$ cat config.mk
export PLATFORM = asap7
export DESIGN_NAME = als_monitor
export DESIGN_NICKNAME = d
export VERILOG_FILES = /design/src/rtl/als_pkg.sv /design/src/rtl/als_tick_gen.sv /design/src/rtl/als_monitor.sv
export SDC_FILE = /design/constraint.sdc
export NUM_CORES = 1
export LEC_CHECK = 0
export ABC_AREA = 1
export BUFFER_PORTS_ARGS = -buffer_cell BUFx4_ASAP7_75t_R
export CAP_MARGIN = 30
export CELL_PAD_IN_SITES_DETAIL_PLACEMENT = 1
export CELL_PAD_IN_SITES_GLOBAL_PLACEMENT = 2
export CORE_MARGIN = 1.2
export CORE_UTILIZATION = 44
export CORNER = TC
export CTS_CLUSTER_SIZE = 40
export DETAILED_ROUTE_END_ITERATION = 12
export PLACE_DENSITY_LB_ADDON = 0.2
export SLEW_MARGIN = 5
export SYNTH_ARGS = -nofsm -noshare
export SYNTH_HDL_FRONTEND = slang
export SYNTH_SLANG_ARGS = --single-unit
$ cat constraint.sdc
# times in ps, capacitances in fF
create_clock -name i_clk -period 857 [get_ports i_clk]
set_clock_uncertainty 5 [all_clocks]
set_input_delay 128.55 -clock i_clk [delete_from_list [all_inputs] [get_ports i_clk]]
set_output_delay 128.55 -clock i_clk [all_outputs]
set_load 3 [all_outputs]
$ cat src/rtl/als_pkg.sv
// -----------------------------------------------------------------------------
// als_pkg
// Shared definitions for the ambient-light monitor: sampler FSM state
// encoding, reader data width, and width helpers for the accumulator and
// counters.
// -----------------------------------------------------------------------------
package als_pkg;

   localparam int ILLUM_W = 8;

   typedef enum logic [1:0] {
      ST_IDLE = 2'd0,
      ST_WAIT = 2'd1,
      ST_BUSY = 2'd2
   } als_state_t;

   // Bits needed to hold every value 0..max_val (at least one bit).
   function automatic int cnt_width(input int max_val);
      return (max_val < 2) ? 1 : $clog2(max_val + 1);
   endfunction

   // Sum of 2^avg_log2 readings of ILLUM_W bits each fits without overflow.
   function automatic int acc_width(input int avg_log2);
      return ILLUM_W + avg_log2;
   endfunction

endpackage

$ cat src/rtl/als_tick_gen.sv
// -----------------------------------------------------------------------------
// als_tick_gen
// Down-counter that emits a one-cycle tick every SAMPLE_PERIOD clocks while
// enabled, and sits at its reload value while disabled.
// Ports:
//   i_clk     system clock
//   i_rst     asynchronous reset, active-high
//   i_enable  run the counter; low holds it at reload
//   o_tick    one-cycle pulse when the count reaches zero
// -----------------------------------------------------------------------------
module als_tick_gen
   import als_pkg::*;
#(
   parameter int SAMPLE_PERIOD = 100000
) (
   input  logic i_clk,
   input  logic i_rst,
   input  logic i_enable,
   output logic o_tick
);

   localparam int CW = cnt_width(SAMPLE_PERIOD - 1);
   localparam logic [CW-1:0] RELOAD = CW'(SAMPLE_PERIOD - 1);

   logic [CW-1:0] r_cnt;

   always_ff @(posedge i_clk or posedge i_rst) begin
      if (i_rst) begin
         r_cnt <= '0;
      end else if (!i_enable || (r_cnt == '0)) begin
         r_cnt <= RELOAD;
      end else begin
         r_cnt <= r_cnt - CW'(1);
      end
   end

   assign o_tick = i_enable & (r_cnt == '0);

endmodule

$ cat src/rtl/als_monitor.sv
// -----------------------------------------------------------------------------
// als_monitor
// Periodic sampler and hysteresis classifier for the ambient-light sensor.
// Requests a reading from the SPI reader every SAMPLE_PERIOD clocks,
// block-averages 2^AVG_LOG2 readings and classifies the average as dark or
// light against two thresholds.
// Ports:
//   i_clk          system clock
//   i_rst          asynchronous reset, active-high
//   i_enable       run sampling; low stops after any in-flight read
//   i_als_ready    reader idle / reading valid
//   o_als_fetch    one-cycle request to the reader
//   i_als_illum    reader result, valid once i_als_ready returns high
//   i_thr_dark     dark-entry threshold
//   i_thr_light    dark-exit threshold
//   o_level        latest averaged illumination
//   o_level_valid  one-cycle pulse when o_level updates
//   o_dark         hysteresis classification
//   o_changed      one-cycle pulse when o_dark toggles
//   o_fault        sticky reader-timeout flag
// -----------------------------------------------------------------------------
module als_monitor
   import als_pkg::*;
#(
   parameter int SAMPLE_PERIOD = 100000,
   parameter int AVG_LOG2      = 3,
   parameter int TIMEOUT       = 4096
) (
   input  logic               i_clk,
   input  logic               i_rst,
   input  logic               i_enable,
   input  logic               i_als_ready,
   output logic               o_als_fetch,
   input  logic [ILLUM_W-1:0] i_als_illum,
   input  logic [ILLUM_W-1:0] i_thr_dark,
   input  logic [ILLUM_W-1:0] i_thr_light,
   output logic [ILLUM_W-1:0] o_level,
   output logic               o_level_valid,
   output logic               o_dark,
   output logic               o_changed,
   output logic               o_fault
);

   localparam int ACC_W = acc_width(AVG_LOG2);
   localparam int CNT_W = cnt_width(2 ** AVG_LOG2);
   localparam int TMO_W = cnt_width(TIMEOUT);
   localparam logic [CNT_W-1:0] FULL     = CNT_W'(2 ** AVG_LOG2);
   localparam logic [TMO_W-1:0] TMO_LAST = TMO_W'(TIMEOUT - 1);

   als_state_t       r_state;
   logic             r_pending;
   logic             r_seen_low;
   logic             r_drop;
   logic             r_en_d;
   logic [ACC_W-1:0] r_acc;
   logic [CNT_W-1:0] r_cnt;
   logic [TMO_W-1:0] r_tmo;

   logic w_tick;
   logic w_en_rise;
   logic w_done;
   logic w_timeout;
   logic w_abort;

   als_tick_gen #(
      .SAMPLE_PERIOD(SAMPLE_PERIOD)
   ) u_tick (
      .i_clk    (i_clk),
      .i_rst    (i_rst),
      .i_enable (i_enable),
      .o_tick   (w_tick)
   );

   assign w_en_rise = i_enable & ~r_en_d;
   // A reading is only trusted once ready has been seen low after the fetch.
   assign w_done    = (r_state == ST_BUSY) & i_als_ready & r_seen_low;
   assign w_timeout = (r_state == ST_BUSY) & ~w_done & (r_tmo == TMO_LAST);
   // The reader cannot be aborted, so an enable drop during BUSY is latched
   // and acted on only when the read finishes or times out.
   assign w_abort   = r_drop | ~i_enable;

   always_ff @(posedge i_clk or posedge i_rst) begin
      if (i_rst) begin
         r_state       <= ST_IDLE;
         r_pending     <= 1'b0;
         r_seen_low    <= 1'b0;
         r_drop        <= 1'b0;
         r_en_d        <= 1'b0;
         r_acc         <= '0;
         r_cnt         <= '0;
         r_tmo         <= '0;
         o_als_fetch   <= 1'b0;
         o_level       <= '0;
         o_level_valid <= 1'b0;
         o_dark        <= 1'b0;
         o_changed     <= 1'b0;
         o_fault       <= 1'b0;
      end else begin
         r_en_d        <= i_enable;
         o_als_fetch   <= 1'b0;
         o_level_valid <= 1'b0;
         o_changed     <= 1'b0;

         // Only one missed tick is remembered; further ticks are dropped.
         if (w_tick && (r_state != ST_WAIT)) r_pending <= 1'b1;
         if (w_en_rise) o_fault <= 1'b0;

         case (r_state)
            ST_IDLE: begin
               if (i_enable) r_state <= ST_WAIT;
            end
            ST_WAIT: begin
               if (!i_enable) begin
                  r_state   <= ST_IDLE;
                  r_acc     <= '0;
                  r_cnt     <= '0;
                  r_pending <= 1'b0;
               end else if ((w_tick || r_pending) && i_als_ready) begin
                  o_als_fetch <= 1'b1;
                  r_pending   <= 1'b0;
                  r_seen_low  <= 1'b0;
                  r_drop      <= 1'b0;
                  r_tmo       <= '0;
                  r_state     <= ST_BUSY;
               end else if (w_tick) begin
                  r_pending <= 1'b1;
               end
            end
            ST_BUSY: begin
               if (!i_enable)    r_drop     <= 1'b1;
               if (!i_als_ready) r_seen_low <= 1'b1;
               r_tmo <= r_tmo + TMO_W'(1);
               if (w_done || w_timeout) begin
                  if (w_timeout) o_fault <= 1'b1;
                  if (w_done && !w_abort) begin
                     r_acc <= r_acc + ACC_W'(i_als_illum);
                     r_cnt <= r_cnt + CNT_W'(1);
                  end
                  if (w_abort) begin
                     r_state   <= ST_IDLE;
                     r_acc     <= '0;
                     r_cnt     <= '0;
                     r_pending <= 1'b0;
                  end else begin
                     r_state <= ST_WAIT;
                  end
               end
            end
            default: r_state <= ST_IDLE;
         endcase

         // Block average: the top ILLUM_W bits of the sum are sum >> AVG_LOG2.
         if (r_cnt == FULL) begin
            o_level       <= r_acc[ACC_W-1:AVG_LOG2];
            o_level_valid <= 1'b1;
            r_acc         <= '0;
            r_cnt         <= '0;
         end

         // Hysteresis on the freshly published level; dark entry wins when
         // the thresholds are misordered.
         if (o_level_valid) begin
            if (o_level < i_thr_dark) begin
               o_dark    <= 1'b1;
               o_changed <= ~o_dark;
            end else if (o_level > i_thr_light) begin
               o_dark    <= 1'b0;
               o_changed <= o_dark;
            end
         end
      end
   end

endmodule

# Word-level counts from Yosys, hierarchy flattened
# Cells that the tools add are included.
dict set report totals {
  regBits 64
  latchBits 0
  ramBits 0
  rom_bits 0
  in_bits 28
  out_inout_bits 13
  elab_cells 114
  memories 0
}
dict set report classes {
  addsub 4
  n_mul 0
  div_mod_pow 0
  n_lt_le_gt_ge 2
  eq_ne 15
  shift 0
  muxes 48
  n_bitwise 11
  n_reduce_logical 19
}
# operator count
set ops {}
lappend ops {{$mux W11} 5}
lappend ops {{$mux W13} 2}
lappend ops {{$pmux W13 S2} 1}
lappend ops {{$mux W1} 24}
lappend ops {{$pmux W11 S2} 1}
lappend ops {{$mux W4} 5}
lappend ops {{$logic_not A17 Y1} 1}
lappend ops {{$mux W17} 1}
lappend ops {{$sub A17 B1 Y17 const B} 1}
lappend ops {{$add A13 B1 Y13 const B} 1}
lappend ops {{$eq A13 B12 Y1 const B} 1}
lappend ops {{$reduce_and A4 Y1} 3}
lappend ops {{$add A11 B8 Y11} 1}
lappend ops {{$ne A2 B2 Y1 const B} 5}
lappend ops {{$gt A8 B8 Y1} 1}
lappend ops {{$lt A8 B8 Y1} 1}
lappend ops {{$mux W2} 4}
lappend ops {{$pmux W4 S2} 1}
lappend ops {{$and A1 B1 Y1} 6}
lappend ops {{$ne A3 B3 Y1 const B} 2}
lappend ops {{$pmux W1 S2} 3}
lappend ops {{$pmux W2 S3} 1}
lappend ops {{$reduce_and A3 Y1} 2}
lappend ops {{$add A4 B1 Y4 const B} 1}
lappend ops {{15 further kinds} 25}

# Depth between registers and ports, before layout
# Gate-level depths: netlist (run 1).
dict set report logic_depth {
  word_depth 10
  mapped_depth 10
  depth_no_buf 10
}

# By module
# A second synthesis (run 1) with hierarchy kept.
dict set report unflattened {
  cells_unflattened 486
  area_unflattened_um2 64.764
}
# module instances cells_each area_each_um2 seq_area_each_um2
set modules_own_cells {}
lappend modules_own_cells {als_monitor 1 382 49.630 17.817}
lappend modules_own_cells {als_tick_gen 1 104 15.134 6.444}

# Worst setup path before layout (run 1)
# Ideal clock, no wire load.
dict set report synth_path {
  path_kind {input to register}
  start {input i_als_illum[0]}
  end {register r_acc[10]}
  setup_time_ps 27.5
  t_arrival_ps 321.0
  required_ps 824.5
  path_slack_ps 503.5
  path_stages 9
  n_path_buf 0
  cell_sequence {INVx1 NOR2x1 FAx1 NOR2x1 OAI21x1 OAI21x1 NAND2x1 XOR2x2 OAI21x1}
}
dict set report synth_via {
  elab_chain_cells 6
}
# element line
set synth_rtl {}
lappend synth_rtl {{start: declaration} als_monitor.sv:34} ;# input logic [ILLUM_W-1:0] i_als_illum,
lappend synth_rtl {{$add A11 B8 Y11} als_monitor.sv:136} ;# r_acc <= r_acc + ACC_W'(i_als_illum);
lappend synth_rtl {{$mux W11} als_monitor.sv:135} ;# if (w_done && !w_abort) begin
lappend synth_rtl {{$mux W11} als_monitor.sv:139} ;# if (w_abort) begin
lappend synth_rtl {{$mux W11} als_monitor.sv:133} ;# if (w_done || w_timeout) begin
lappend synth_rtl {{$pmux W11 S2} als_monitor.sv:108} ;# case (r_state)
lappend synth_rtl {{$mux W11} als_monitor.sv:153} ;# if (r_cnt == FULL) begin
lappend synth_rtl {{end signal: assignment} als_monitor.sv:136}
lappend synth_rtl {{end: declaration} als_monitor.sv:55} ;# logic [ACC_W-1:0] r_acc;
# Every way passes these cells. The select of a mux whose other input is x is not followed.
# A chain may end at the register's enable or synchronous reset.

# Final worst setup path (run 1)
dict set report layout_path {
  start {register r_cnt[0]}
  end {register r_acc[1]}
}
dict set report layout_via {
  elab_chain_cells 3
  elab_cells_between_ends 7
  classes_between {4 x eq/ne; 1 x mux; 2 x reduce/logical}
}
# element line
set layout_rtl {}
lappend layout_rtl {{start: declaration} als_monitor.sv:56} ;# logic [CNT_W-1:0] r_cnt;
lappend layout_rtl {{start signal: assignment} als_monitor.sv:137} ;# r_cnt <= r_cnt + CNT_W'(1);
lappend layout_rtl {{$eq A4 B4 Y1 (*)} als_monitor.sv:153}
lappend layout_rtl {{$ne A4 B2 Y1 (no source line) (tied with other cells)} -}
lappend layout_rtl {{$reduce_and A4 Y1 (no source line)} -}
# Mark *: on every way between the ends. The rest lies on a longest branch, timed or not.

==> impl_metrics.py, run 1 <==
metrics = {
    "finish": {
        "nets": 593,
        "drive_gt1_share_pct": 26.1,
        "synthToLayoutAreaGrowth_pct": 17.3,
        "num_antenna_cells": 0,
        "final_common_cell": "INVx1",
        "fill_cells": 963,
        "final_cell_mix": "68 x INVx1, 64 x DFFASRHQNx1, 64 x TIEHIx1",
        "stdcell_count": 654,
        "utilization_pct": 53.1,
    },
    "routing": {
        "wirelength_um": 1080,
        "vias": 3938,
        "drtIter0Drc": 62,
        "dr.pass1.iters": 3,
        "via_per_inst": 6.02,
        "wl_per_cell_um": 1.65,
        "postRouteAntennaNets": 0,
        "drc": 0,
    },
    "setup_path": {
        "crit_start": "r_cnt[0]",
        "r2r-end": "r_acc[1]",
        "reg2reg_setup_slack_ps": 474,
        "worstSetupEndpointType": "flip-flop",
        "required_ps": 906,
        "crit_type": "reg2reg",
        "r2r-start": "r_cnt[0]",
        "crit_fanout": 19,
        "rr_worst_depth": 5,
        "critPathArrivalTime_ps": 432,
        "endpoint": "r_acc[1]",
        "cp-start-kind": "flip-flop",
    },
    "timing": {
        "fin_crit_sh_pct": 44.7,
        "tightest_slew_ps": 228,
        "slew_viol_final": 0,
        "fin_hold_ws_ps": 50.1,
        "setup_viol": 0,
        "min_period_ps": 383,
        "hold_violations": 0,
        "slew_headroom_pct": 28.8,
        "fin_ws_ps": 474,
        "fmax_mhz": 2610,
        "rsz0062_at_grt": "no",
        "setup_tns_ps": 0,
    },
    "power_and_ir_drop": {
        "p_seq_share_pct": 40.5,
        "p_clk_share_pct": 30.9,
        "p_sw_share_pct": 37.1,
        "p_leak_uw": 0.0558,
        "vdd_drop_max_mv": 0.862,
        "combPwrFrac_pct": 28.6,
        "p_switching_uw": 86.0,
        "internal_power_uw": 146,
        "pwr_density_cell_mw_per_mm2": 3200,
    },
    "logic_synthesis": {
        "synth_area_um2": 61.8,
        "ys_top_cells_by_area": "DFFASRHQNx1 39%, OAI21x1 10%, NAND2x1 7.2%, NOR2x1 6.8%, XOR2x2 6.7%",
        "ys_warn_count": 1,
        "synth_top_area_share_pct": 39.3,
        "yosysTopAreaCell": "DFFASRHQNx1",
        "ys_seq_area_share_pct": 39.3,
        "avgSynthCellArea_um2": 0.135,
        "yosys.cell_types.count": 29,
        "netlist_instances": 457,
        "ys_seq_elements": 64,
    },
    "floorplanning": {
        "initial_core_util_pct": 45.2,
        "die_area_um2": 203,
        "core_area_um2": 137,
        "die_h_um": 14.3,
        "row_count": 43,
        "die_w_um": 14.3,
        "ios": 41,
    },
    "worst_hold_path": {
        "hp-class": "reg2reg",
    },
    "place": {
        "dp_hpwl_um": 851,
        "io_buffers": 40,
        "dp_cells": 639,
        "dp_slack_ps": 435,
        "place_congestion": 0.524,
    },
    "global_route": {
        "grt_start_max_net_pins": 65,
        "grt_pass1_vias": 4056,
        "grt.total_usage_pct": 6.90,
        "overflow": 0,
        "grt_pass1_wl_um": 1900,
    },
    "clocking": {
        "cts_sinks": 64,
        "cts_setup_buffers": 0,
        "root_buffer": "BUFx4",
        "clockBufferDepth": 2,
        "ctsHoldBuffers": 0,
        "cts_max_level": 3,
        "clkLatencyLatePin_ps": 62,
        "cts_resized": 0,
        "cts_made_buffers": 9,
        "cts_tree": "built",
        "cts.clk_slew.worst_paths_ps": 20,
    },
    "outcome": {
        "status": "finished clean",
    },
    "flow_run": {
        "cap_violations": 0,
    },
}
[how the worst min path moves through the flow]
stage / from / end / slack, ps / cells after the start
after floorplan: r_drop / r_drop / 48 / 1
after global placement: r_drop / r_drop / 51 / 1
after detailed placement: r_drop / r_drop / 51 / 1
after CTS: r_drop / r_drop / 51 / 1
after global routing: r_drop / r_drop / 53 / 1
final: r_drop / r_drop / 50 / 1
[kinds of logic after synthesis]
kind of cell | Yosys count | share of synthesized area (%)
fa+ha+maj | 8 | 1.82
other cells | 1 | 0.0708
buf+inv | 79 | 6.44
flops | 64 | 39.3
simple gates | 172 | 26.6
xor+xnor | 26 | 6.75
compound gates | 107 | 19.1
[synth_stat cells (all sizes together)]
library cell / number
NOR2: 52
OA22: 1
AND4: 1
INV: 69
NOR3: 2
AND3: 5
AOI22: 1
FA: 1
XOR2: 26
NAND3: 5
OR3: 19
OAI21: 53
OA21: 12
AO21: 23
DFFASRHQN: 64
AOI21: 13
BUF: 10
AND2: 25
OR2: 6
TIEHI: 1
MAJ: 7
OAI22: 4
NAND2: 57
[routing by layer]
layer / track usage [%] / wire length (um) / vias up
M1: - / - / 1592
M2: 14.7 / 437 / 2219
M3: 15.1 / 578 / 96
M4: 1.52 / 39 / 31
M5: 2.05 / 27 / 0
M6: 0 / 0 / 0
M7: 0 / 0 / -
[final cells by class]
type	count	area, um2	share of cell area, %
Inverter	69	3.03	4.18
Clock inverter	1	0.0729	0.101
Multi-Input combinational cell	313	33.5	46.2
Tap cell	86	2.51	3.46
Clock buffer	14	1.85	2.55
Tie cell	64	2.80	3.86
Timing Repair Buffer	43	4.46	6.15
Sequential cell	64	24.3	33.5
[registers in the layout, summed over array words and instances (netlist names), 2 cells and up]
| signal | flops |
|---|---|
| o_level | 8 |
| r_acc | 11 |
| r_cnt | 4 |
| r_state | 2 |
| r_tmo | 13 |
| u_tick.r_cnt | 17 |
[critical path, cell delays in order, from the launching register on]
cell	delay, ps
DFFASRHQNx1	72
AND2x2	30
AND3x1	90
NOR2x1	76
NAND3x1	80
OAI21x1	19
[stage by stage]
step	area (um2)	power (uW)
floorplan	64.6	152
global placement	70.3	157
detailed placement	70.6	163
CTS	72.5	233
global route	72.5	241
finish	72.5	232
[power by group through the flow]
stage / Combinational [uW] / Sequential [uW] / Clock, uW
after floorplan: 57.5 / 94.2 / 0
after global placement: 61.5 / 95.3 / 0
after detailed placement: 66.9 / 95.8 / 0
after CTS: 66.9 / 94.1 / 72.4
after global routing: 70.7 / 95.0 / 75.4
final: 66.4 / 94.0 / 71.6
Power figures use the tool's default switching activity.
==> inputs of run 2 (changes only) <==
Settings changed: ABC_AREA 1 to 0, CORE_UTILIZATION 44 to 37.
Clock period 857 ps to 340 ps, I/O delays scaled along.
==> run 2 against run 1 <==
Register-to-register slack got worse by 470 ps. Synthesized area decreased by 6.4%. Die area increased by 9.3%. Largest cell class unchanged. Largest power group is now the clock network. Highest routed layer unchanged.
==> impl_metrics.py, run 2 <==
metrics = {
    "finish": {
        "final_cell_mix": "64 x DFFASRHQNx1, 64 x TIEHIx1, 49 x BUFx4",
        "num_antenna_cells": 0,
        "largest_reg_flops": 17,
        "seq_area_um2": 24.3,
        "fill_cells": 982,
        "final_area_um2": 71.7,
        "nets": 572,
        "reg_top3": "u_tick.r_cnt: 17 flops, r_tmo: 13 flops, r_acc: 11 flops",
        "multi_input_comb_area_um2": 30.4,
        "synthToLayoutAreaGrowth_pct": 24.0,
        "largest_register": "u_tick.r_cnt",
        "drive_gt1_share_pct": 39.9,
    },
    "timing": {
        "slew_viol_final": 0,
        "setup_viol": 0,
        "slew_headroom_pct": 77.8,
        "min_period_ps": 336,
        "fin_ws_ps": 3.82,
        "rsz0062_at_grt": "yes",
        "fmax_mhz": 2970,
        "tightest_slew_ps": 71.0,
        "fin_crit_sh_pct": 98.9,
        "fin_hold_ws_ps": 14.3,
        "hold_violations": 0,
        "setup_tns_ps": 0,
    },
    "floorplanning": {
        "die_h_um": 14.9,
        "core_area_um2": 151,
        "die_area_um2": 222,
        "ios": 41,
        "row_count": 45,
        "die_w_um": 14.9,
        "initial_core_util_pct": 38.3,
    },
    "logic_synthesis": {
        "synthFlopType": "DFFASRHQNx1",
        "synth_area_um2": 57.8,
        "synth_xor_area_share_pct": 6.93,
        "netlist_instances": 398,
        "synthAdderAreaFrac_pct": 2.39,
        "ys_seq_area_share_pct": 41.9,
        "avgSynthCellArea_um2": 0.145,
        "synth.most_common_cell": "DFFASRHQNx1",
        "async_reset_ff_share_pct": 100,
        "yosysTopAreaCell": "DFFASRHQNx1",
        "ys_warn_count": 1,
        "synth-simple-area-share_pct": 22.6,
        "ys_seq_elements": 64,
        "synth_top_area_share_pct": 41.9,
        "synthTopCellsByCount": "64 x DFFASRHQNx1, 48 x INVx1, 37 x NAND2x1",
        "synth-compound-area-share_pct": 20.5,
        "ys_top_cells_by_area": "DFFASRHQNx1 42%, NAND2x1 5.6%, OA21x2 5.3%, XNOR2x2 5.0%, INVx1 3.6%",
        "synth_comb_area_leader": "simple AND/OR/NAND/NOR gates",
        "yosys.cell_types.count": 46,
    },
    "global_route": {
        "grt_pass1_wl_um": 1840,
        "grt.total_usage_pct": 6.19,
        "overflow": 0,
        "grt_start_max_net_pins": 32,
        "grt_pass1_vias": 3984,
    },
    "routing": {
        "drc": 0,
        "postRouteAntennaNets": 0,
        "drtIter0Drc": 78,
        "via_per_inst": 6.37,
        "wl_m3_um": 548,
        "vias": 4055,
        "wl_per_cell_um": 1.74,
        "m4WireLength_um": 46,
        "dr.pass1.iters": 4,
        "m2Wirelength_um": 487,
        "wirelength_um": 1110,
    },
    "clocking": {
        "clockBufferDepth": 2,
        "cts_tree": "built",
        "cts_max_level": 3,
        "root_buffer": "BUFx4",
        "cts_made_buffers": 9,
        "cts.clk_slew.worst_paths_ps": 22,
        "cts_sinks": 64,
        "clkLatencyLatePin_ps": 63,
    },
    "place": {
        "place_congestion": 0.540,
        "dp_hpwl_um": 845,
        "dpl_cell_area_um2": 69.5,
        "dp_slack_ps": 1.41,
        "io_buffers": 40,
    },
    "power_and_ir_drop": {
        "p_leak_uw": 0.0619,
        "p_switching_uw": 107,
        "p_clk_share_pct": 46.6,
        "p_sw_share_pct": 30.5,
        "finalPower_uw": 352,
        "p_seq_share_pct": 40.0,
        "combPwrFrac_pct": 13.4,
        "vdd_drop_max_mv": 1.81,
        "internal_power_uw": 244,
        "pwr_density_cell_mw_per_mm2": 4910,
    },
    "setup_path": {
        "worstSetupEndpointType": "flip-flop",
        "critPathArrivalTime_ps": 376,
        "crit_type": "reg2reg",
        "required_ps": 380,
        "cp-start-kind": "flip-flop",
        "crit_fanout": 6,
    },
    "flow_run": {
        "cap_violations": 0,
    },
    "outcome": {
        "status": "finished clean",
    },
    "worst_hold_path": {
        "hp-class": "in2async",
    },
}
-- run 2: layer usage --
layer	share of wire, %	global-route usage (%)	vias up
M7	0	0	-
M6	0	0	0
M5	2.4	1.99	0
M4	4.1	1.53	28
M3	49	12.5	130
M2	44	14.1	2299
M1	-	-	1598
-- run 2: power by group through the flow --
| stage | logic (uW) | clock network [uW] | registers (uW) |
|---|---|---|---|
| after floorplan | 29.6 | 0 | 146 |
| after global placement | 46.3 | 0 | 145 |
| after detailed placement | 46.5 | 0 | 145 |
| after CTS | 46.9 | 168 | 141 |
| after global routing | 49.9 | 175 | 141 |
| final | 47.0 | 164 | 141 |
-- run 2: repair_timing --
item / CTS / global route
setup endpoints to repair: 3 / 9
pin swaps: 1 / 3
gates resized for setup: 0 / 1
hold endpoints to repair: 12 / 1
hold buffers: 1 / 1
cloned: 0 / 0
setup buffers: 1 / 2
-- run 2: worst paths after layout --
path | start | slack (ps) | end | depth (start not counted)
min in group i_clk | i_enable | 19 | r_en_d | 2
min reg2reg | r_drop | 57 | r_drop | 1
max in group asynchronous | i_rst | 234 | u_tick.r_cnt[0] | 4
max reg2reg | r_acc[0] | 4 | r_acc[9] | 10
min | i_rst | 14 | r_tmo[11] | 3
max | r_acc[0] | 4 | r_acc[9] | 10
-- run 2: area by class of cell --
class                   instances  share of cell area, %
well taps                      90                   3.66
flip-flops and latches         64                   33.8
inverters                      49                   3.05
repair buffers                 81                   10.8
clock buffers                  13                   2.15
clock inverters                 2                  0.203
tie cells                      64                   3.90
multi-input cells             274                   42.4
-- run 2: logic make-up (layout without fill, tap and decap cells) --
group           after synthesis  after routing
xor+xnor                     25             25
flops                        64             64
simple gates                135            135
compound gates              104            104
other cells                   1             64
fa+ha+maj                    10             10
buf+inv                      59            145
-- run 2: critical path, stage by stage (launching register included) --
cell,delay (ps)
DFFASRHQNx1,63
INVx1,16
AND2x2,23
FAx1,20
INVx1,15
MAJx2,27
AO221x1,33
AO31x2,26
MAJx2,34
AND4x1,33
AO221x1,21
-- run 2: through the flow --
step | util (%) | std cells
after global routing | 47.5 | 637
after global placement | 46.1 | 617
after CTS | 47.3 | 634
final | 47.5 | 637
after floorplan | - | 461
after detailed placement | 46.1 | 617
==> inputs of run 3 (changes only) <==
Settings changed: ABC_AREA 0 to 1, MAX_ROUTING_LAYER from default to M5, SYNTH_HIERARCHICAL from default to 1, SYNTH_MINIMUM_KEEP_SIZE from default to 0.
==> run 3 against run 2 <==
Sequential power up 25%. Synthesized cell count grew 22%. Critical path depth rose by 2. Die area is 10% higher. Setup slack better by 17 ps. Combinational power grew to 2.6 times the previous value. Global-route usage rose by 1.9 points. Sequential share of layout area shrank 2.4 points. Clock-buffer cell count is 1 lower. Sequential cell count is the same. Critical path type unchanged.
==> impl_metrics.py, run 3 <==
metrics = {
    "logic_synthesis": {
        "netlist_instances": 486,
        "synthFlopType": "DFFASRHQNx1",
        "ys_warn_count": 33,
        "ys_seq_area_share_pct": 37.5,
        "synthTopCellsByCount": "91 x INVx1, 64 x DFFASRHQNx1, 58 x NAND2x1",
        "yosys.cell_types.count": 33,
        "ys_seq_elements": 64,
        "synth.most_common_cell": "INVx1",
        "ys_top_cells_by_area": "DFFASRHQNx1 37%, NAND2x1 7.8%, NOR2x1 6.8%, INVx1 6.1%, OAI21x1 5.8%",
        "avgSynthCellArea_um2": 0.133,
        "synth_area_um2": 64.8,
        "synth_top_area_share_pct": 37.5,
        "yosysTopAreaCell": "DFFASRHQNx1",
        "async_reset_ff_share_pct": 100,
    },
    "finish": {
        "drive_gt1_share_pct": 27.8,
        "final_common_cell": "INVx1",
        "reg_top3": "u_tick/r_cnt: 17 flops, r_tmo: 13 flops, r_acc: 11 flops",
        "num_antenna_cells": 0,
        "final_cell_mix": "90 x INVx1, 64 x DFFASRHQNx1, 64 x TIEHIx1",
        "nets": 640,
        "largest_reg_flops": 17,
        "largest_register": "u_tick/r_cnt",
        "synthToLayoutAreaGrowth_pct": 19.1,
    },
    "floorplanning": {
        "core_area_um2": 171,
        "ios": 41,
        "die_w_um": 15.6,
        "die_area_um2": 244,
        "initial_core_util_pct": 37.9,
        "row_count": 48,
        "die_h_um": 15.6,
    },
    "setup_path": {
        "critPathArrivalTime_ps": 361,
        "crit_fanout": 6,
        "required_ps": 382,
        "crit_start": "u_tick/r_cnt[10]",
        "rr_worst_depth": 12,
        "worstSetupEndpointType": "flip-flop",
        "cp-start-kind": "flip-flop",
        "r2r-end": "r_tmo[8]",
        "r2r-start": "u_tick/r_cnt[10]",
        "reg2reg_setup_slack_ps": 20,
        "crit_type": "reg2reg",
    },
    "routing": {
        "postRouteAntennaNets": 0,
        "wl_per_cell_um": 1.65,
        "wirelength_um": 1170,
        "via_per_inst": 5.87,
        "drtIter0Drc": 60,
        "drc": 0,
        "vias": 4182,
        "dr.pass1.iters": 5,
    },
    "clocking": {
        "root_buffer": "BUFx4",
        "cts_max_level": 3,
        "cts_tree": "built",
        "clkLatencyLatePin_ps": 63,
        "cts_sinks": 64,
        "clockBufferDepth": 2,
        "cts_made_buffers": 9,
        "cts.clk_slew.worst_paths_ps": 23,
    },
    "worst_hold_path": {
        "min_path_cells": 3,
        "min_from": "i_als_ready",
        "min_to": "r_pending",
        "hp-class": "in2reg",
    },
    "global_route": {
        "overflow": 0,
        "grt_pass1_vias": 4295,
        "grt.total_usage_pct": 8.09,
        "grt_pass1_wl_um": 1990,
        "grt_start_max_net_pins": 48,
    },
    "place": {
        "io_buffers": 40,
        "dp_hpwl_um": 913,
        "place_congestion": 0.550,
    },
    "power_and_ir_drop": {
        "vdd_drop_max_mv": 1.62,
        "p_leak_uw": 0.0610,
        "pwr_density_cell_mw_per_mm2": 6020,
    },
    "timing": {
        "hold_violations": 0,
        "tightest_slew_ps": 218,
        "rsz0062_at_grt": "no",
        "min_period_ps": 320,
        "slew_viol_final": 0,
        "slew_headroom_pct": 31.8,
        "fmax_mhz": 3130,
        "fin_hold_ws_ps": 13.5,
        "setup_tns_ps": 0,
        "fin_crit_sh_pct": 94.0,
        "setup_viol": 0,
    },
    "outcome": {
        "status": "finished clean",
    },
    "flow_run": {
        "cap_violations": 0,
    },
}
## run 3: worst max-delay path by stage
stage / endpoint / slack (ps) / cells after the start
after detailed placement: r_tmo[11] / 9 / 12
after global routing: r_acc[8] / 7 / 10
final: r_tmo[8] / 20 / 12
after CTS: r_tmo[8] / 7 / 12
after floorplan: r_tmo[4] / 1 / 13
after global placement: r_tmo[11] / 14 / 12
## run 3: logic make-up (layout without fill, tap and decap cells)
| group | after synthesis | after routing | share of synthesized area, % |
|---|---|---|---|
| and+or+nand+nor | 174 | 175 | 27.3 |
| buffers and inverters | 105 | 172 | 8.08 |
| AOI/OAI and AO/OA | 99 | 99 | 16.8 |
| DFF | 64 | 64 | 37.5 |
| xor gates and xnor gates | 34 | 34 | 8.42 |
| adders and majority gates | 8 | 8 | 1.73 |
| other | 2 | 64 | 0.135 |
## run 3: final cells by class
| type | count | area, um2 |
|---|---|---|
| fillers | 1169 | 93.6 |
| multi-input cells | 316 | 35.3 |
| flip-flops and latches | 64 | 24.3 |
| repair buffers | 62 | 6.05 |
| inverters | 94 | 4.18 |
| well taps | 96 | 2.80 |
| tie cells | 64 | 2.80 |
| clock buffers | 12 | 1.40 |
| clock inverters | 4 | 0.306 |
## run 3: where the power goes
part	switching, uW	leakage, uW	internal [uW]	total, uW
Sequential	15.4	0.00997	160	176
Combinational	77.3	0.0490	45.1	122
Clock	86.9	0.00209	79.7	167
Total	180	0.0610	285	465
## run 3: through the flow
stage          setup WS (ps)  utilization [%]  instances  total power [uW]  instance area (um2)
4_1_cts                 6.87             45.0        708               470                 76.8
3_5_place_dp            9.18             43.9        691               303                 75.0
2_1_floorplan           1.12                -        548               284                 67.6
6_report                20.4             45.2        712               465                 77.1
3_3_place_gp            13.7             43.9        691               301                 75.0
5_1_grt                 6.58             45.2        712               485                 77.1
## run 3: layer usage
layer  routed length (um)  track usage, %  part of all wire (%)  up-vias
M3                    605            13.0                    52       95
M5                     36            2.24                   3.1        0
M4                     52            1.40                   4.4       30
M2                    480            13.5                    41     2359
M6                      0               -                     0        0
M7                      0               -                     0        -
M1                      -               -                     -     1698
## run 3: critical path, cell delays in order, from the launching register on
cell and delay [ps]:
DFFASRHQNx1 67, NAND2x1 24, NOR2x1 21, NAND2x1 16, NOR2x1 20, AND3x1 20, INVx1 8, AND2x2 24
INVx1 9, AND3x2 24, NOR2x2 19, AO21x1 23, OA21x2 21
## run 3: repair_timing
item | in CTS | in global routing
gates resized for setup | 0 | 1
hold buffers | 1 | 0
endpoints found under the setup margin | 0 | 3
setup buffers | 0 | 3
endpoints found under the hold margin | 1 | 0
